**config.mk**
```make
export PLATFORM = asap7
export DESIGN_NAME = call_request_latch
export DESIGN_NICKNAME = d
export VERILOG_FILES = /design/src/rtl/call_request_latch.sv
export SDC_FILE = /design/constraint.sdc
export NUM_CORES = 1
export LEC_CHECK = 0
export CAP_MARGIN = 0
export CORE_UTILIZATION = 35
export CORNER = BC
export DETAILED_ROUTE_END_ITERATION = 8
export DONT_BUFFER_PORTS = 1
export HOLD_SLACK_MARGIN = 8.0
export REMOVE_ABC_BUFFERS = 1
export SLEW_MARGIN = 20
export SYNTH_ARGS = -nofsm -noshare
export SYNTH_HDL_FRONTEND = slang
export SYNTH_SLANG_ARGS = --single-unit
```
**constraint.sdc**
```tcl
# times in ps, capacitances in fF
create_clock -name clk -period 210 [get_ports clk]
set_input_delay 31.5 -clock clk [delete_from_list [all_inputs] [get_ports clk]]
set_output_delay 31.5 -clock clk [all_outputs]
set_load 0.5 [all_outputs]
```
**src/rtl/call_request_latch.sv**
```systemverilog
// call_request_latch: turns debounced floor-call buttons into latched pending
// requests and scans them for the next target floor (current direction first,
// then the reverse direction from the same start floor).

// Per-floor edge detect and request latch.
module call_request_cell (
    input  logic clk,
    input  logic rst,
    input  logic btn,
    input  logic clr_hit,
    output logic press_pulse,
    output logic pending
);
    logic btn_prev;
    logic rise;

    assign rise = btn & ~btn_prev;

    // A button held through reset preloads btn_prev so it never counts as a press;
    // a clear on the same edge as a new press wins.
    always_ff @(posedge clk) begin
        if (rst) begin
            btn_prev    <= btn;
            press_pulse <= 1'b0;
            pending     <= 1'b0;
        end else begin
            btn_prev    <= btn;
            press_pulse <= rise;
            pending     <= (pending | rise) & ~clr_hit;
        end
    end
endmodule

module call_request_latch #(
    parameter int FLOORS  = 8,
    parameter int FLOOR_W = 3
) (
    input  logic               clk,
    input  logic               rst,
    input  logic [FLOORS-1:0]  btn_db,
    input  logic [FLOOR_W-1:0] cur_floor,
    input  logic               dir_up,
    input  logic               clr_valid,
    input  logic [FLOOR_W-1:0] clr_floor,
    output logic [FLOORS-1:0]  press_pulse,
    output logic [FLOORS-1:0]  pending,
    output logic               target_valid,
    output logic [FLOOR_W-1:0] target_floor
);
    localparam int                 PADW = 1 << FLOOR_W;
    localparam logic [FLOOR_W-1:0] LAST = FLOOR_W'(FLOORS - 1);

    typedef enum logic [1:0] {IDLE, SCAN_FWD, SCAN_REV, HOLD} state_t;

    state_t             state;
    logic [FLOORS-1:0]  clr_hit;
    logic [PADW-1:0]    pend_pad;
    logic [FLOOR_W-1:0] idx;
    logic [FLOOR_W-1:0] start;
    logic               dir;
    logic [FLOOR_W-1:0] start_clamp;
    logic [FLOOR_W-1:0] fwd_end;
    logic [FLOOR_W-1:0] rev_end;
    logic               hit;

    // One cell per floor; out-of-range clr_floor matches no cell.
    for (genvar i = 0; i < FLOORS; i++) begin : g_floor
        assign clr_hit[i] = clr_valid && (clr_floor == FLOOR_W'(i));
        call_request_cell u_cell (
            .clk         (clk),
            .rst         (rst),
            .btn         (btn_db[i]),
            .clr_hit     (clr_hit[i]),
            .press_pulse (press_pulse[i]),
            .pending     (pending[i])
        );
    end

    // Zero-padded copy so idx/target_floor can index any encodable floor safely.
    assign pend_pad    = PADW'(pending);
    assign hit         = pend_pad[idx];
    assign start_clamp = (int'(cur_floor) >= FLOORS) ? LAST : cur_floor;
    assign fwd_end     = dir ? LAST : '0;
    assign rev_end     = dir ? '0 : LAST;

    // Scan FSM: forward from start to the end floor, then reverse from start;
    // HOLD keeps the target until it is served or a new press forces a rescan.
    always_ff @(posedge clk) begin
        if (rst) begin
            state        <= IDLE;
            target_valid <= 1'b0;
            target_floor <= '0;
            idx          <= '0;
            start        <= '0;
            dir          <= 1'b0;
        end else begin
            case (state)
                IDLE: begin
                    target_valid <= 1'b0;
                    if (|pending) begin
                        start <= start_clamp;
                        dir   <= dir_up;
                        idx   <= start_clamp;
                        state <= SCAN_FWD;
                    end
                end
                SCAN_FWD: begin
                    if (hit) begin
                        target_floor <= idx;
                        target_valid <= 1'b1;
                        state        <= HOLD;
                    end else if (idx == fwd_end) begin
                        idx   <= start;
                        state <= SCAN_REV;
                    end else begin
                        idx <= dir ? idx + FLOOR_W'(1) : idx - FLOOR_W'(1);
                    end
                end
                SCAN_REV: begin
                    if (hit) begin
                        target_floor <= idx;
                        target_valid <= 1'b1;
                        state        <= HOLD;
                    end else if (idx == rev_end) begin
                        state <= IDLE;
                    end else begin
                        idx <= dir ? idx - FLOOR_W'(1) : idx + FLOOR_W'(1);
                    end
                end
                HOLD: begin
                    target_valid <= 1'b1;
                    if (!pend_pad[target_floor] || (|press_pulse)) begin
                        target_valid <= 1'b0;
                        start        <= start_clamp;
                        dir          <= dir_up;
                        idx          <= start_clamp;
                        state        <= SCAN_FWD;
                    end
                end
                default: state <= IDLE;
            endcase
        end
    end
endmodule
```
# Word-level counts from Yosys, hierarchy flattened
# Index checks and enable logic that the tools add are counted.
classes:
  n_div: 0
  n_mux: 29
  eq_ne: 20
  addsub: 2
  reduce_logical: 20
  bitwise_logic: 40
  multipliers: 0
  shift: 0
  n_lt_le_gt_ge: 2
op_table:
  columns: ["operator", "n"]
  rows:
  - ["two-way mux 3 bit", 10]
  - ["bitwise AND 1 bit", 16]
  - ["inverter 1 bit", 16]
  - ["OR reduction 8 bit", 2]
  - ["== test 3 bit (second input constant)", 4]
  - ["two-way mux 2 bit", 6]
  - ["case mux 3 bit (4 select lines)", 1]
  - ["inequality test 2 bit (second input constant)", 5]
  - ["logical AND 1 bit", 8]
  - ["less-than comparator 3 x 4 -> 1 bit (second input constant)", 2]
  - ["OR 1 bit", 8]
  - ["case mux 2 bit (4 select lines)", 1]
  - ["binary-select mux 1 bit (select 3 bit)", 2]
  - ["== test 3 x 2 -> 1 bit (second input constant)", 2]
  - ["== test 3 bit", 2]
  - ["two-way mux 1 bit", 6]
  - ["inequality test 3 bit (second input constant)", 2]
  - ["case mux 3 bit (2 select lines)", 1]
  - ["AND reduction 5 bit", 1]
  - ["== test 2 bit (second input constant)", 2]
  - ["AND reduction 4 bit", 1]
  - ["adder 3 x 1 -> 3 bit (second input constant)", 1]
  - ["== test 3 x 1 -> 1 bit (second input constant)", 1]
  - ["zero test 3 bit", 1]
  - ["other kinds (12)", 12]
totals:
  latch_bits: 0
  n_memories: 0
  ff_bits: 37
  in_bits: 18
  mem_bits_ro: 0
  ram_bits: 0

# Longest topological paths before layout
# Gate-level depths: netlist of the first run.
logic_depth:
  depth_word: 6
  ltp_mapped: 9
  depth_no_buf: 7

# By module
# Synthesis of the first run repeated with hierarchy kept, for this count alone.
hier_totals:
  hier_cells: 242
  hier_area_um2: 29.627
by_module_without_submodules:
  columns: ["module", "n_inst", "cells_per_inst", "area_each_um2"]
  rows:
  - ["call_request_latch", 1, 162, 18.312]
  - ["call_request_cell", 8, 10, 1.414]

# Least setup slack after synthesis of the first run
# Ideal clock, no wire load.
synth_timing:
  path_kind: "reg2reg"
  startpoint: "register state[1]"
  endpoint: "register idx[1]"
  stages_incl_launch_ff: 8
  path_buffers: 0
  slack_ps: -8.2
  t_arrival_ps: 203.0
  required_ps: 194.8
  cell_sequence: "DFFHQNx1 > INVx1 > AND2x2 > OR2x2 > OA31x2 > OR4x2 > NAND2x1 > AND3x2"
synth_via:
  elab_chain_len: 3
  elab_cells_between_ends: 11
synth_lines:
  columns: ["element", "line_no", "text"]
  rows:
  - ["start: declaration", "55", "state_t state;"]
  - ["start signal: assignment", "90", "state <= IDLE;"]
  - ["start signal: assignment", "104", "state <= SCAN_FWD;"]
  - ["start signal: assignment", "111", "state <= HOLD;"]
  - ["== test 2 bit, or another cell as far along", "97", "case (state)"]
  - ["inequality test 2 bit (no source line)", null, null]
  - ["AND reduction 5 bit (no source line)", null, null]
  - ["end signal: assignment", "103", "idx <= start_clamp;"]
  - ["end signal: assignment", "113", "idx <= start;"]
  - ["end signal: assignment", "116", "idx <= dir ? idx + FLOOR_W'(1) : idx - FLOOR_W'(1);"]
  - ["end: declaration", "58", "logic [FLOOR_W-1:0] idx;"]
# Several ways; a longest one is shown, not always the timed one.
# A chain may end at the register's enable or synchronous reset.

# Worst setup path after layout of the first run
layout_timing:
  startpoint: "register idx[0]"
  endpoint: "register idx[1]"
layout_via:
  elab_chain_len: 5
  elab_cells_between_ends: 17
layout_lines:
  columns: ["element", "line_no"]
  rows:
  - ["adder 3 x 1 -> 3 bit / subtractor 3 x 1 -> 3 bit (equally long branches)", "116, 127"]
  - ["two-way mux 3 bit (on tied branches)", "127, 116"]
  - ["two-way mux 3 bit (on tied branches)", "124, 112"]
  - ["two-way mux 3 bit (on tied branches)", "120, 108"]
  - ["case mux 3 bit (4 select lines)", "97"]
# Several ways; a longest one is shown, not always the timed one. The select of a mux whose other input is x is not followed.

==> results of run 1 <==
layout by cell type (no fill, tap or decap), types with 3 or more instances in the layout:
cell	count
BUFx2	41
AO21x1	12
AND2x2	10
OA21x2	9
XNOR2x2	4
OA211x2	13
DFFHQNx1	37
AOI211x1	5
BUFx3	22
NOR2x1	21
AND3x1	10
INVx1	32
AO32x1	8
OR2x2	3
AND4x1	6
NAND2x1	28
routing by layer:
layer  vias to the layer above  track usage (%)
M6                           0                0
M3                         111             12.3
M4                          25             2.94
M1                         863                -
M2                        1103             13.1
M5                           0             1.63
M7                           -                0
registers in the layout (all words and copies together), names as in the netlist, 2 cells and up:
signal,flops
g_floor.u_cell.btn_prev,8
g_floor.u_cell.pending,8
g_floor.u_cell.press_pulse,8
idx,3
start,3
state,2
target_floor,3
synthesized netlist by cell type:
master	instances	area, µm²
NAND2x1	28	2.45
OR4x1	1	0.102
BUFx2	23	1.68
INVx2	1	0.0583
OA31x2	2	0.437
OR3x1	3	0.262
OAI22x1	1	0.146
OR3x2	1	0.102
AND4x1	6	0.612
AND3x1	10	0.875
BUFx6f	1	0.146
OA211x2	13	1.52
AOI211x1	5	0.875
OA21x2	9	0.919
NOR2x1	22	1.92
AO21x2	1	0.102
AO21x1	12	1.05
AND2x2	10	0.875
BUFx3	2	0.175
XNOR2x2	4	0.642
BUFx12f	1	0.262
AO32x1	8	0.933
AND3x2	1	0.102
AOI22x1	1	0.146
INVx1	32	1.40
OR2x2	3	0.262
OR3x4	1	0.131
DFFHQNx1	37	10.8
OR4x2	1	0.117
layout make-up:
type                    count  area [µm²]  share of cell area (%)
multi-input cells         143        14.7                    42.5
flip-flops and latches     37        10.8                    31.3
repair buffers             61        5.00                    14.5
well taps                  66        1.92                    5.59
inverters                  33        1.46                    4.23
clock buffers               6       0.437                    1.27
clock inverters             2       0.175                   0.508
how the worst max path moves through the flow:
stage	depth (start not counted)	to	from	slack [ps]
2_1_floorplan	7	idx[1]	idx[0]	-35
3_5_place_dp	8	idx[1]	idx[0]	-2
4_1_cts	8	idx[1]	idx[0]	0.8
5_1_grt	8	idx[1]	idx[0]	-5
6_report	8	idx[1]	idx[0]	0.1
3_3_place_gp	8	idx[1]	idx[0]	-1
cell families (layout without fill, tap and decap cells):
logic type / count (synthesis) / in the layout / synth area share, %
simple gates: 87 / 87 / 26.9
xor+xnor: 4 / 4 / 2.21
flops: 37 / 37 / 37.1
compound gates: 52 / 52 / 21.1
buf+inv: 60 / 102 / 12.8
worst max-delay path: stages (launching register included):
cell	delay, ps
DFFHQNx1	49
BUFx3	21
BUFx6f	15
AND3x1	15
AO21x1	15
AND2x2	14
OR4x2	40
OR4x1	28
AND3x2	14
metrics by stage:
step / power, mW / utilization [%] / hold slack [ps]
detailed placement: 1.06 / 38.4 / 22.4
finish: 1.24 / 42.6 / 9.15
CTS: 1.22 / 42.2 / 8.14
global placement: 1.06 / 38.4 / 22.4
floorplan: 0.908 / - / 22.3
global route: 1.28 / 42.6 / 8.38
power breakdown:
part / leakage (nW) / switching [mW] / internal (mW) / total (mW)
clock network: 0.391 / 0.0979 / 0.0453 / 0.143
registers: 5.89 / 0.0401 / 0.343 / 0.383
logic: 15.1 / 0.324 / 0.386 / 0.710
repair_timing:
| action | CTS | global route |
|---|---|---|
| hold buffers | 34 | 1 |
| endpoints found under the setup margin | 0 | 8 |
| setup buffers | 0 | 1 |
| resized for setup | 0 | 4 |
| hold endpoints to repair | 31 | 1 |
==> results.sh, run 1 <==
export IMPL_status="completed"
export IMPL_ys_types=29
export IMPL_dpl_cell_area_um2=31.1
export IMPL_dieArea_um2=124
export IMPL_clk_latency_ps=40
export IMPL_end_kind="flop"
export IMPL_r2r_slack_ps=0.1
export IMPL_h_tree_depth=2
export IMPL_m2_length_um=231
export IMPL_synth_area_um2=29.1
export IMPL_dp_slack_ps=-2.15
export IMPL_detail_route_antenna_nets=0
export IMPL_tightestPinTransition_ps=71.4
export IMPL_ys_seq_area_share_pct=37.1
export IMPL_wl_per_cell_um=1.74
export IMPL_finalSetupViolCount=0
export IMPL_dr_max_layer_used="M5"
export IMPL_synth_warnings=1
export IMPL_route_detailed_drc=0
export IMPL_finalNetCount=299
export IMPL_synthCells=240
export IMPL_overflow=0
export IMPL_critical_path_class="flop to flop"
export IMPL_dpl_hpwl_um=457
export IMPL_clock_path_buffers=2
export IMPL_max_cap_viol_count=0
export IMPL_layout_cells_non_filler=348
export IMPL_crit_required_ps=253
export IMPL_dp_cells=304
export IMPL_fin_worst_skew_ps=3.53
export IMPL_rows=33
export IMPL_wl_um=604
export IMPL_grt_max_degree=18
export IMPL_clockRootBuffer="BUFx2"
export IMPL_antenna_cells=0
export IMPL_vdd_drop_max_mv=8.97
export IMPL_ys_seq_elements=37
export IMPL_grt_pass1_vias=2072
export IMPL_dr_wl_m4_um=58
export IMPL_dr_wl_m3_um=293
export IMPL_finalCritPeriodShare_pct=99.9
export IMPL_port_buffers=0
export IMPL_design_area_um2=34.4
export IMPL_crit_path_max_fanout=7
export IMPL_r2r_cells=8
export IMPL_drive_gt1_share_pct=41.8
export IMPL_via_count=2102
export IMPL_n_fill_cell=429
export IMPL_whs_path_depth=3
export IMPL_gp_congestion=0.549
export IMPL_fin_setup_tns_ps=0
export IMPL_min_path_type="input pin to flop"
export IMPL_start_kind="flop"
export IMPL_p_per_area_nw_per_um2=35900
export IMPL_hp_start="rst"
export IMPL_die_y_um=11.1
export IMPL_initial_core_util_pct=36.0
export IMPL_setup_ws_ps=0.133
export IMPL_dr_first_iter_drc_count=37
export IMPL_area_growth_pct=18.4
export IMPL_worstReg2RegEnd="idx[1]"
export IMPL_rsz0062_at_grt="true"
export IMPL_holdPathEnd="idx[0]"
export IMPL_num_io_pins=38
export IMPL_drv_slew=0
export IMPL_cts_tree="done"
export IMPL_clkTransAtPathRegs_ps=27
export IMPL_viasPerCell=6.04
export IMPL_cts_inserted_buffers=5
export IMPL_slew_limit_headroom_pct=77.7
export IMPL_max_freq_ghz=4.76
export IMPL_p_leak_nw=21.4
export IMPL_die_w_um=11.1
export IMPL_fin_crit_ps=210
export IMPL_track_usage_pct=6.16
export IMPL_core_area_um2=80.8
export IMPL_worstPathArrival_ps=252
export IMPL_hold_viol_final=0
export IMPL_syn_avg_cell_area_um2=0.121
export IMPL_first_pass_iters=4
export IMPL_grt_pass1_wl_um=964
export IMPL_clock_sinks=37
export IMPL_reg2reg_from="idx[0]"
Power figures use the tool's default switching activity.
==> run 2: changes to the inputs <==
==> constraint.sdc (replaced) <==
# times in ps, capacitances in fF
create_clock -name clk -period 180 [get_ports clk]
set_input_delay 27 -clock clk [delete_from_list [all_inputs] [get_ports clk]]
set_output_delay 27 -clock clk [all_outputs]
set_load 0.5 [all_outputs]
==> results.sh, run 2 (synthesis results as in run 1) <==
export IMPL_initial_core_util_pct=36.0
export IMPL_overflow=0
export IMPL_crit_path_max_fanout=6
export IMPL_detail_route_antenna_nets=0
export IMPL_path_buf_inv=1
export IMPL_p_sw_uw=570
export IMPL_core_area_um2=80.8
export IMPL_fin_crit_ps=206
export IMPL_via_count=2257
export IMPL_cp_cell_sequence="BUFx3 > OA211x2 > AO21x2 > OA31x2 > OR4x2 > OR4x1 > AND3x2"
export IMPL_fin_util_pct=48.1
export IMPL_grt_pass1_wl_um=1030
export IMPL_seqPwrFrac_pct=26.8
export IMPL_p_total_mw=1.65
export IMPL_end_kind="flop"
export IMPL_max_freq_ghz=4.85
export IMPL_viasPerCell=5.76
export IMPL_worstPathArrival_ps=249
export IMPL_wl_per_cell_um=1.61
export IMPL_max_cap_viol_count=0
export IMPL_slew_limit_headroom_pct=75.4
export IMPL_final_cell_mix="58 x BUFx3, 49 x BUFx2, 37 x DFFHQNx1"
export IMPL_failed_checks="negative setup slack"
export IMPL_drv_slew=0
export IMPL_swShare_pct=34.6
export IMPL_p_int_mw=1.08
export IMPL_grt_pass1_vias=2242
export IMPL_clock_sinks=37
export IMPL_n_fill_cell=425
export IMPL_track_usage_pct=6.50
export IMPL_rsz0062_at_grt="true"
export IMPL_setup_ws_ps=-26.4
export IMPL_critPathTopFamily="simple AND/OR/NAND/NOR gates"
export IMPL_clock_path_buffers=2
export IMPL_wl_um=632
export IMPL_slowest_delay_ps=47
export IMPL_rows=33
export IMPL_critical_path_class="flop to flop"
export IMPL_vdd_drop_max_mv=9.56
export IMPL_port_buffers=0
export IMPL_combPwrFrac_pct=56.3
export IMPL_finalCritPeriodShare_pct=115
export IMPL_p_leak_nw=26.0
export IMPL_clk_latency_ps=40
export IMPL_dp_cells=333
export IMPL_dpl_cell_area_um2=33.7
export IMPL_antenna_cells=0
export IMPL_final_common_cell="BUFx3"
export IMPL_m2_length_um=256
export IMPL_clkTransAtPathRegs_ps=30
export IMPL_finalSetupViolCount=13
export IMPL_drive_gt1_share_pct=50.6
export IMPL_start_kind="flop"
export IMPL_dr_wl_m4_um=47
export IMPL_reg_top3="g_floor.u_cell.btn_prev x8, g_floor.u_cell.pending x8, g_floor.u_cell.press_pulse x8"
export IMPL_status="finished with violations"
export IMPL_design_area_um2=38.9
export IMPL_die_y_um=11.1
export IMPL_crit_required_ps=222
export IMPL_cts_inserted_buffers=5
export IMPL_p_per_area_nw_per_um2=42300
export IMPL_crit_slowest_cell="DFFHQNx1"
export IMPL_gp_congestion=0.537
export IMPL_grt_max_degree=19
export IMPL_tightestPinTransition_ps=78.8
export IMPL_num_io_pins=38
export IMPL_cts_tree="done"
export IMPL_route_detailed_drc=0
export IMPL_area_growth_pct=33.6
export IMPL_finalNetCount=343
export IMPL_h_tree_depth=2
export IMPL_dieArea_um2=124
export IMPL_dr_wl_m3_um=313
export IMPL_clockRootBuffer="BUFx2"
export IMPL_min_path_type="input pin to flop"
export IMPL_dr_first_iter_drc_count=40
export IMPL_clkPwrFrac_pct=16.9
export IMPL_hold_worst_slack_ps=9.34
export IMPL_layout_cells_non_filler=392
export IMPL_hold_viol_final=0
export IMPL_first_pass_iters=3
export IMPL_die_w_um=11.1
export IMPL_dpl_hpwl_um=478
export IMPL_fin_worst_skew_ps=4.01
## run 2: cell count changes in the layout (fill, tap and decap cells not counted), moves of 2 or more
cell     before  now
BUFx2        41   49
BUFx3        22   58
BUFx4f        2    0
NAND2x1      28   25
NAND2x2       0    3
## run 2: cell type report
| cell class | count | area [µm²] | share of cell area [%] |
|---|---|---|---|
| clock inverters | 1 | 0.117 | 0.300 |
| multi-input cells | 143 | 14.8 | 38.1 |
| flip-flops and latches | 37 | 10.8 | 27.8 |
| repair buffers | 105 | 8.72 | 22.4 |
| well taps | 66 | 1.92 | 4.95 |
| inverters | 33 | 1.46 | 3.75 |
| clock buffers | 7 | 1.04 | 2.66 |
## run 2: path summary, 6_finish.rpt
check	start	endpoint	slack [ps]	cells past startpoint
hold / removal	rst	g_floor[0].u_cell.press_pulse	9	2
setup / recovery	idx[0]	idx[1]	-26	7
hold reg to reg	g_floor[0].u_cell.btn_prev	g_floor[0].u_cell.press_pulse	35	1
setup reg to reg	idx[0]	idx[1]	-26	7
## run 2: through the flow
stage / setup slack (ps) / TNS (ps)
after floorplan: -64.6 / -516
after global placement: -25.0 / -263
after detailed placement: -27.0 / -284
after CTS: -24.6 / -231
after global routing: -32.0 / -297
final: -26.4 / -222
## run 2: per-layer routing
| layer | share of wire [%] | global-route usage, % |
|---|---|---|
| M3 | 50 | 13.7 |
| M5 | 2.4 | 1.29 |
| M4 | 7.4 | 2.55 |
| M7 | 0 | 0 |
| M2 | 41 | 13.9 |
| M6 | 0 | 0 |
## run 2: repair_timing
item                       in CTS  in global routing
setup endpoints to repair      13                 13
pin swaps                      28                  7
hold buffers                   36                  8
resized for setup               7                  0
setup buffers                   8                  0
hold endpoints to repair       31                  8
## run 2: worst register-to-register path, stage delays in order, from the launching register on
cell      delay (ps)
DFFHQNx1          47
BUFx3             20
OA211x2           22
AO21x2            20
OA31x2            18
OR4x2             41
OR4x1             27
AND3x2            14
## run 2: power groups by stage
stage               Sequential [mW]  Clock [mW]  Combinational [mW]
finish                        0.440       0.279               0.927
global route                  0.444       0.290               0.967
detailed placement            0.452           0               0.848
floorplan                     0.506           0               0.553
CTS                           0.441       0.279               0.936
global placement              0.452           0               0.844
==> run 3: changes to the inputs <==
--- a/config.mk
+++ b/config.mk
@@ -6,11 +6,15 @@
 export NUM_CORES = 1
 export LEC_CHECK = 0
 export CAP_MARGIN = 0
+export CELL_PAD_IN_SITES_DETAIL_PLACEMENT = 1
+export CELL_PAD_IN_SITES_GLOBAL_PLACEMENT = 1
 export CORE_UTILIZATION = 35
 export CORNER = BC
 export DETAILED_ROUTE_END_ITERATION = 8
 export DONT_BUFFER_PORTS = 1
 export HOLD_SLACK_MARGIN = 8.0
+export MAX_ROUTING_LAYER = M5
+export PLACE_DENSITY_LB_ADDON = 0.1
 export REMOVE_ABC_BUFFERS = 1
 export SLEW_MARGIN = 20
 export SYNTH_ARGS = -nofsm -noshare
==> results.sh, run 3 (synthesis results as in run 1) <==
export IMPL_final_common_cell="BUFx3"
export IMPL_end_kind="flop"
export IMPL_p_leak_nw=25.1
export IMPL_wl_per_cell_um=1.77
export IMPL_max_freq_ghz=4.73
export IMPL_die_y_um=11.1
export IMPL_dieArea_um2=124
export IMPL_setup_ws_ps=-31.5
export IMPL_clockRootBuffer="BUFx2"
export IMPL_hold_viol_final=0
export IMPL_whs_path_depth=2
export IMPL_overflow=0
export IMPL_crit_path_max_fanout=6
export IMPL_route_detailed_drc=0
export IMPL_die_w_um=11.1
export IMPL_dr_wl_m3_um=334
export IMPL_grt_pass1_wl_um=1110
export IMPL_fin_setup_tns_ps=-327
export IMPL_r2r_slack_ps=-31
export IMPL_clkTransAtPathRegs_ps=32
export IMPL_finalNetCount=338
export IMPL_initial_core_util_pct=36.0
export IMPL_dpl_hpwl_um=511
export IMPL_hp_start="rst"
export IMPL_wl_um=685
export IMPL_core_area_um2=80.8
export IMPL_failed_checks="negative setup slack"
export IMPL_clock_sinks=37
export IMPL_via_count=2229
export IMPL_tightestPinTransition_ps=72.6
export IMPL_fin_crit_ps=211
export IMPL_status="finished with violations"
export IMPL_worstPathArrival_ps=244
export IMPL_finalSetupViolCount=13
export IMPL_reg2reg_from="idx[1]"
export IMPL_layout_cells_non_filler=387
export IMPL_h_tree_depth=2
export IMPL_p_total_mw=1.63
export IMPL_finalCritPeriodShare_pct=117
export IMPL_start_kind="flop"
export IMPL_cts_tree="done"
export IMPL_drv_slew=0
export IMPL_multiInputGateArea_um2=14.8
export IMPL_n_fill_cell=570
export IMPL_clock_path_buffers=2
export IMPL_seq_area_um2=10.8
export IMPL_detail_route_antenna_nets=0
export IMPL_dp_cells=324
export IMPL_design_area_um2=38.4
export IMPL_area_growth_pct=32.0
export IMPL_reg_top3="g_floor.u_cell.btn_prev x8, g_floor.u_cell.pending x8, g_floor.u_cell.press_pulse x8"
export IMPL_m2_length_um=291
export IMPL_max_cap_viol_count=0
export IMPL_p_per_area_nw_per_um2=42400
export IMPL_dpl_cell_area_um2=32.7
export IMPL_r2r_cells=7
export IMPL_hold_worst_slack_ps=8.76
export IMPL_fin_worst_skew_ps=4.04
export IMPL_slew_limit_headroom_pct=77.3
export IMPL_port_buffers=0
export IMPL_num_io_pins=38
export IMPL_dr_wl_m4_um=35
export IMPL_worstReg2RegEnd="idx[2]"
export IMPL_track_usage_pct=9.18
export IMPL_drive_gt1_share_pct=49.5
export IMPL_dr_first_iter_drc_count=17
export IMPL_rows=33
export IMPL_grt_pass1_vias=2346
export IMPL_dp_slack_ps=-31.3
export IMPL_critical_path_class="flop to flop"
export IMPL_holdPathEnd="g_floor[0].u_cell.pending"
export IMPL_first_pass_iters=4
export IMPL_cts_inserted_buffers=5
export IMPL_min_path_type="input pin to flop"
export IMPL_gp_congestion=0.600
export IMPL_antenna_cells=0
export IMPL_grt_max_degree=19
export IMPL_clk_latency_ps=41
export IMPL_rsz0062_at_grt="true"
export IMPL_crit_required_ps=212
export IMPL_final_cell_mix="52 x BUFx3, 51 x BUFx2, 37 x DFFHQNx1"
export IMPL_vdd_drop_max_mv=7.14
export IMPL_viasPerCell=5.76
export IMPL_fin_util_pct=47.5
-- run 3: cell types whose count changed in the layout (fill, tap and decap cells not counted), sizes merged --
cell	change
BUF	-6
CKINVDC	+1
-- run 3: worst max path at each step --
stage	from	end	slack, ps	cells past startpoint
2_1_floorplan	idx[0]	idx[1]	-65	7
3_3_place_gp	idx[0]	idx[1]	-29	7
5_1_grt	target_floor[0]	idx[1]	-35	8
6_report	idx[1]	idx[2]	-31	7
4_1_cts	idx[1]	idx[2]	-28	7
3_5_place_dp	target_floor[0]	start[2]	-31	8
-- run 3: repair_timing --
| item | in CTS | in global routing |
|---|---|---|
| pin swaps | 19 | 18 |
| endpoints found under the hold margin | 31 | 0 |
| resized for setup | 7 | 3 |
| gates cloned | 1 | 0 |
| setup buffers | 4 | 5 |
| setup endpoints to repair | 13 | 13 |
| hold buffers | 46 | 0 |
-- run 3: metal layers --
| metal | GRT usage (%) | vias up | part of all wire [%] |
|---|---|---|---|
| M1 | - | 941 | - |
| M2 | 15.6 | 1184 | 42 |
| M3 | 14.3 | 81 | 49 |
| M4 | 2.02 | 23 | 5.1 |
| M5 | 2.31 | 0 | 3.5 |
| M6 | - | 0 | 0 |
| M7 | - | - | 0 |
-- run 3: layout make-up --
cell class                 count  share of cell area, %
multi-input combinational    143                   38.5
sequential                    37                   28.1
timing repair buffer         100                   21.3
tap                           66                   5.01
inverter                      33                   3.83
clock buffer                   6                   2.09
clock inverter                 2                   1.10
-- run 3: where the power goes --
part           switching (mW)  leakage (nW)  internal (mW)
Clock                   0.128         0.850          0.123
Sequential             0.0424          5.89          0.400
Combinational           0.405          18.3          0.530
Total                   0.576          25.1           1.05
-- run 3: critical path, stage by stage (launching register included) --
cell,delay [ps]
DFFHQNx1,45
AND2x2,19
OA211x2,24
AO21x2,20
OA31x2,18
OR4x2,41
NAND2x1,13
OA211x2,21
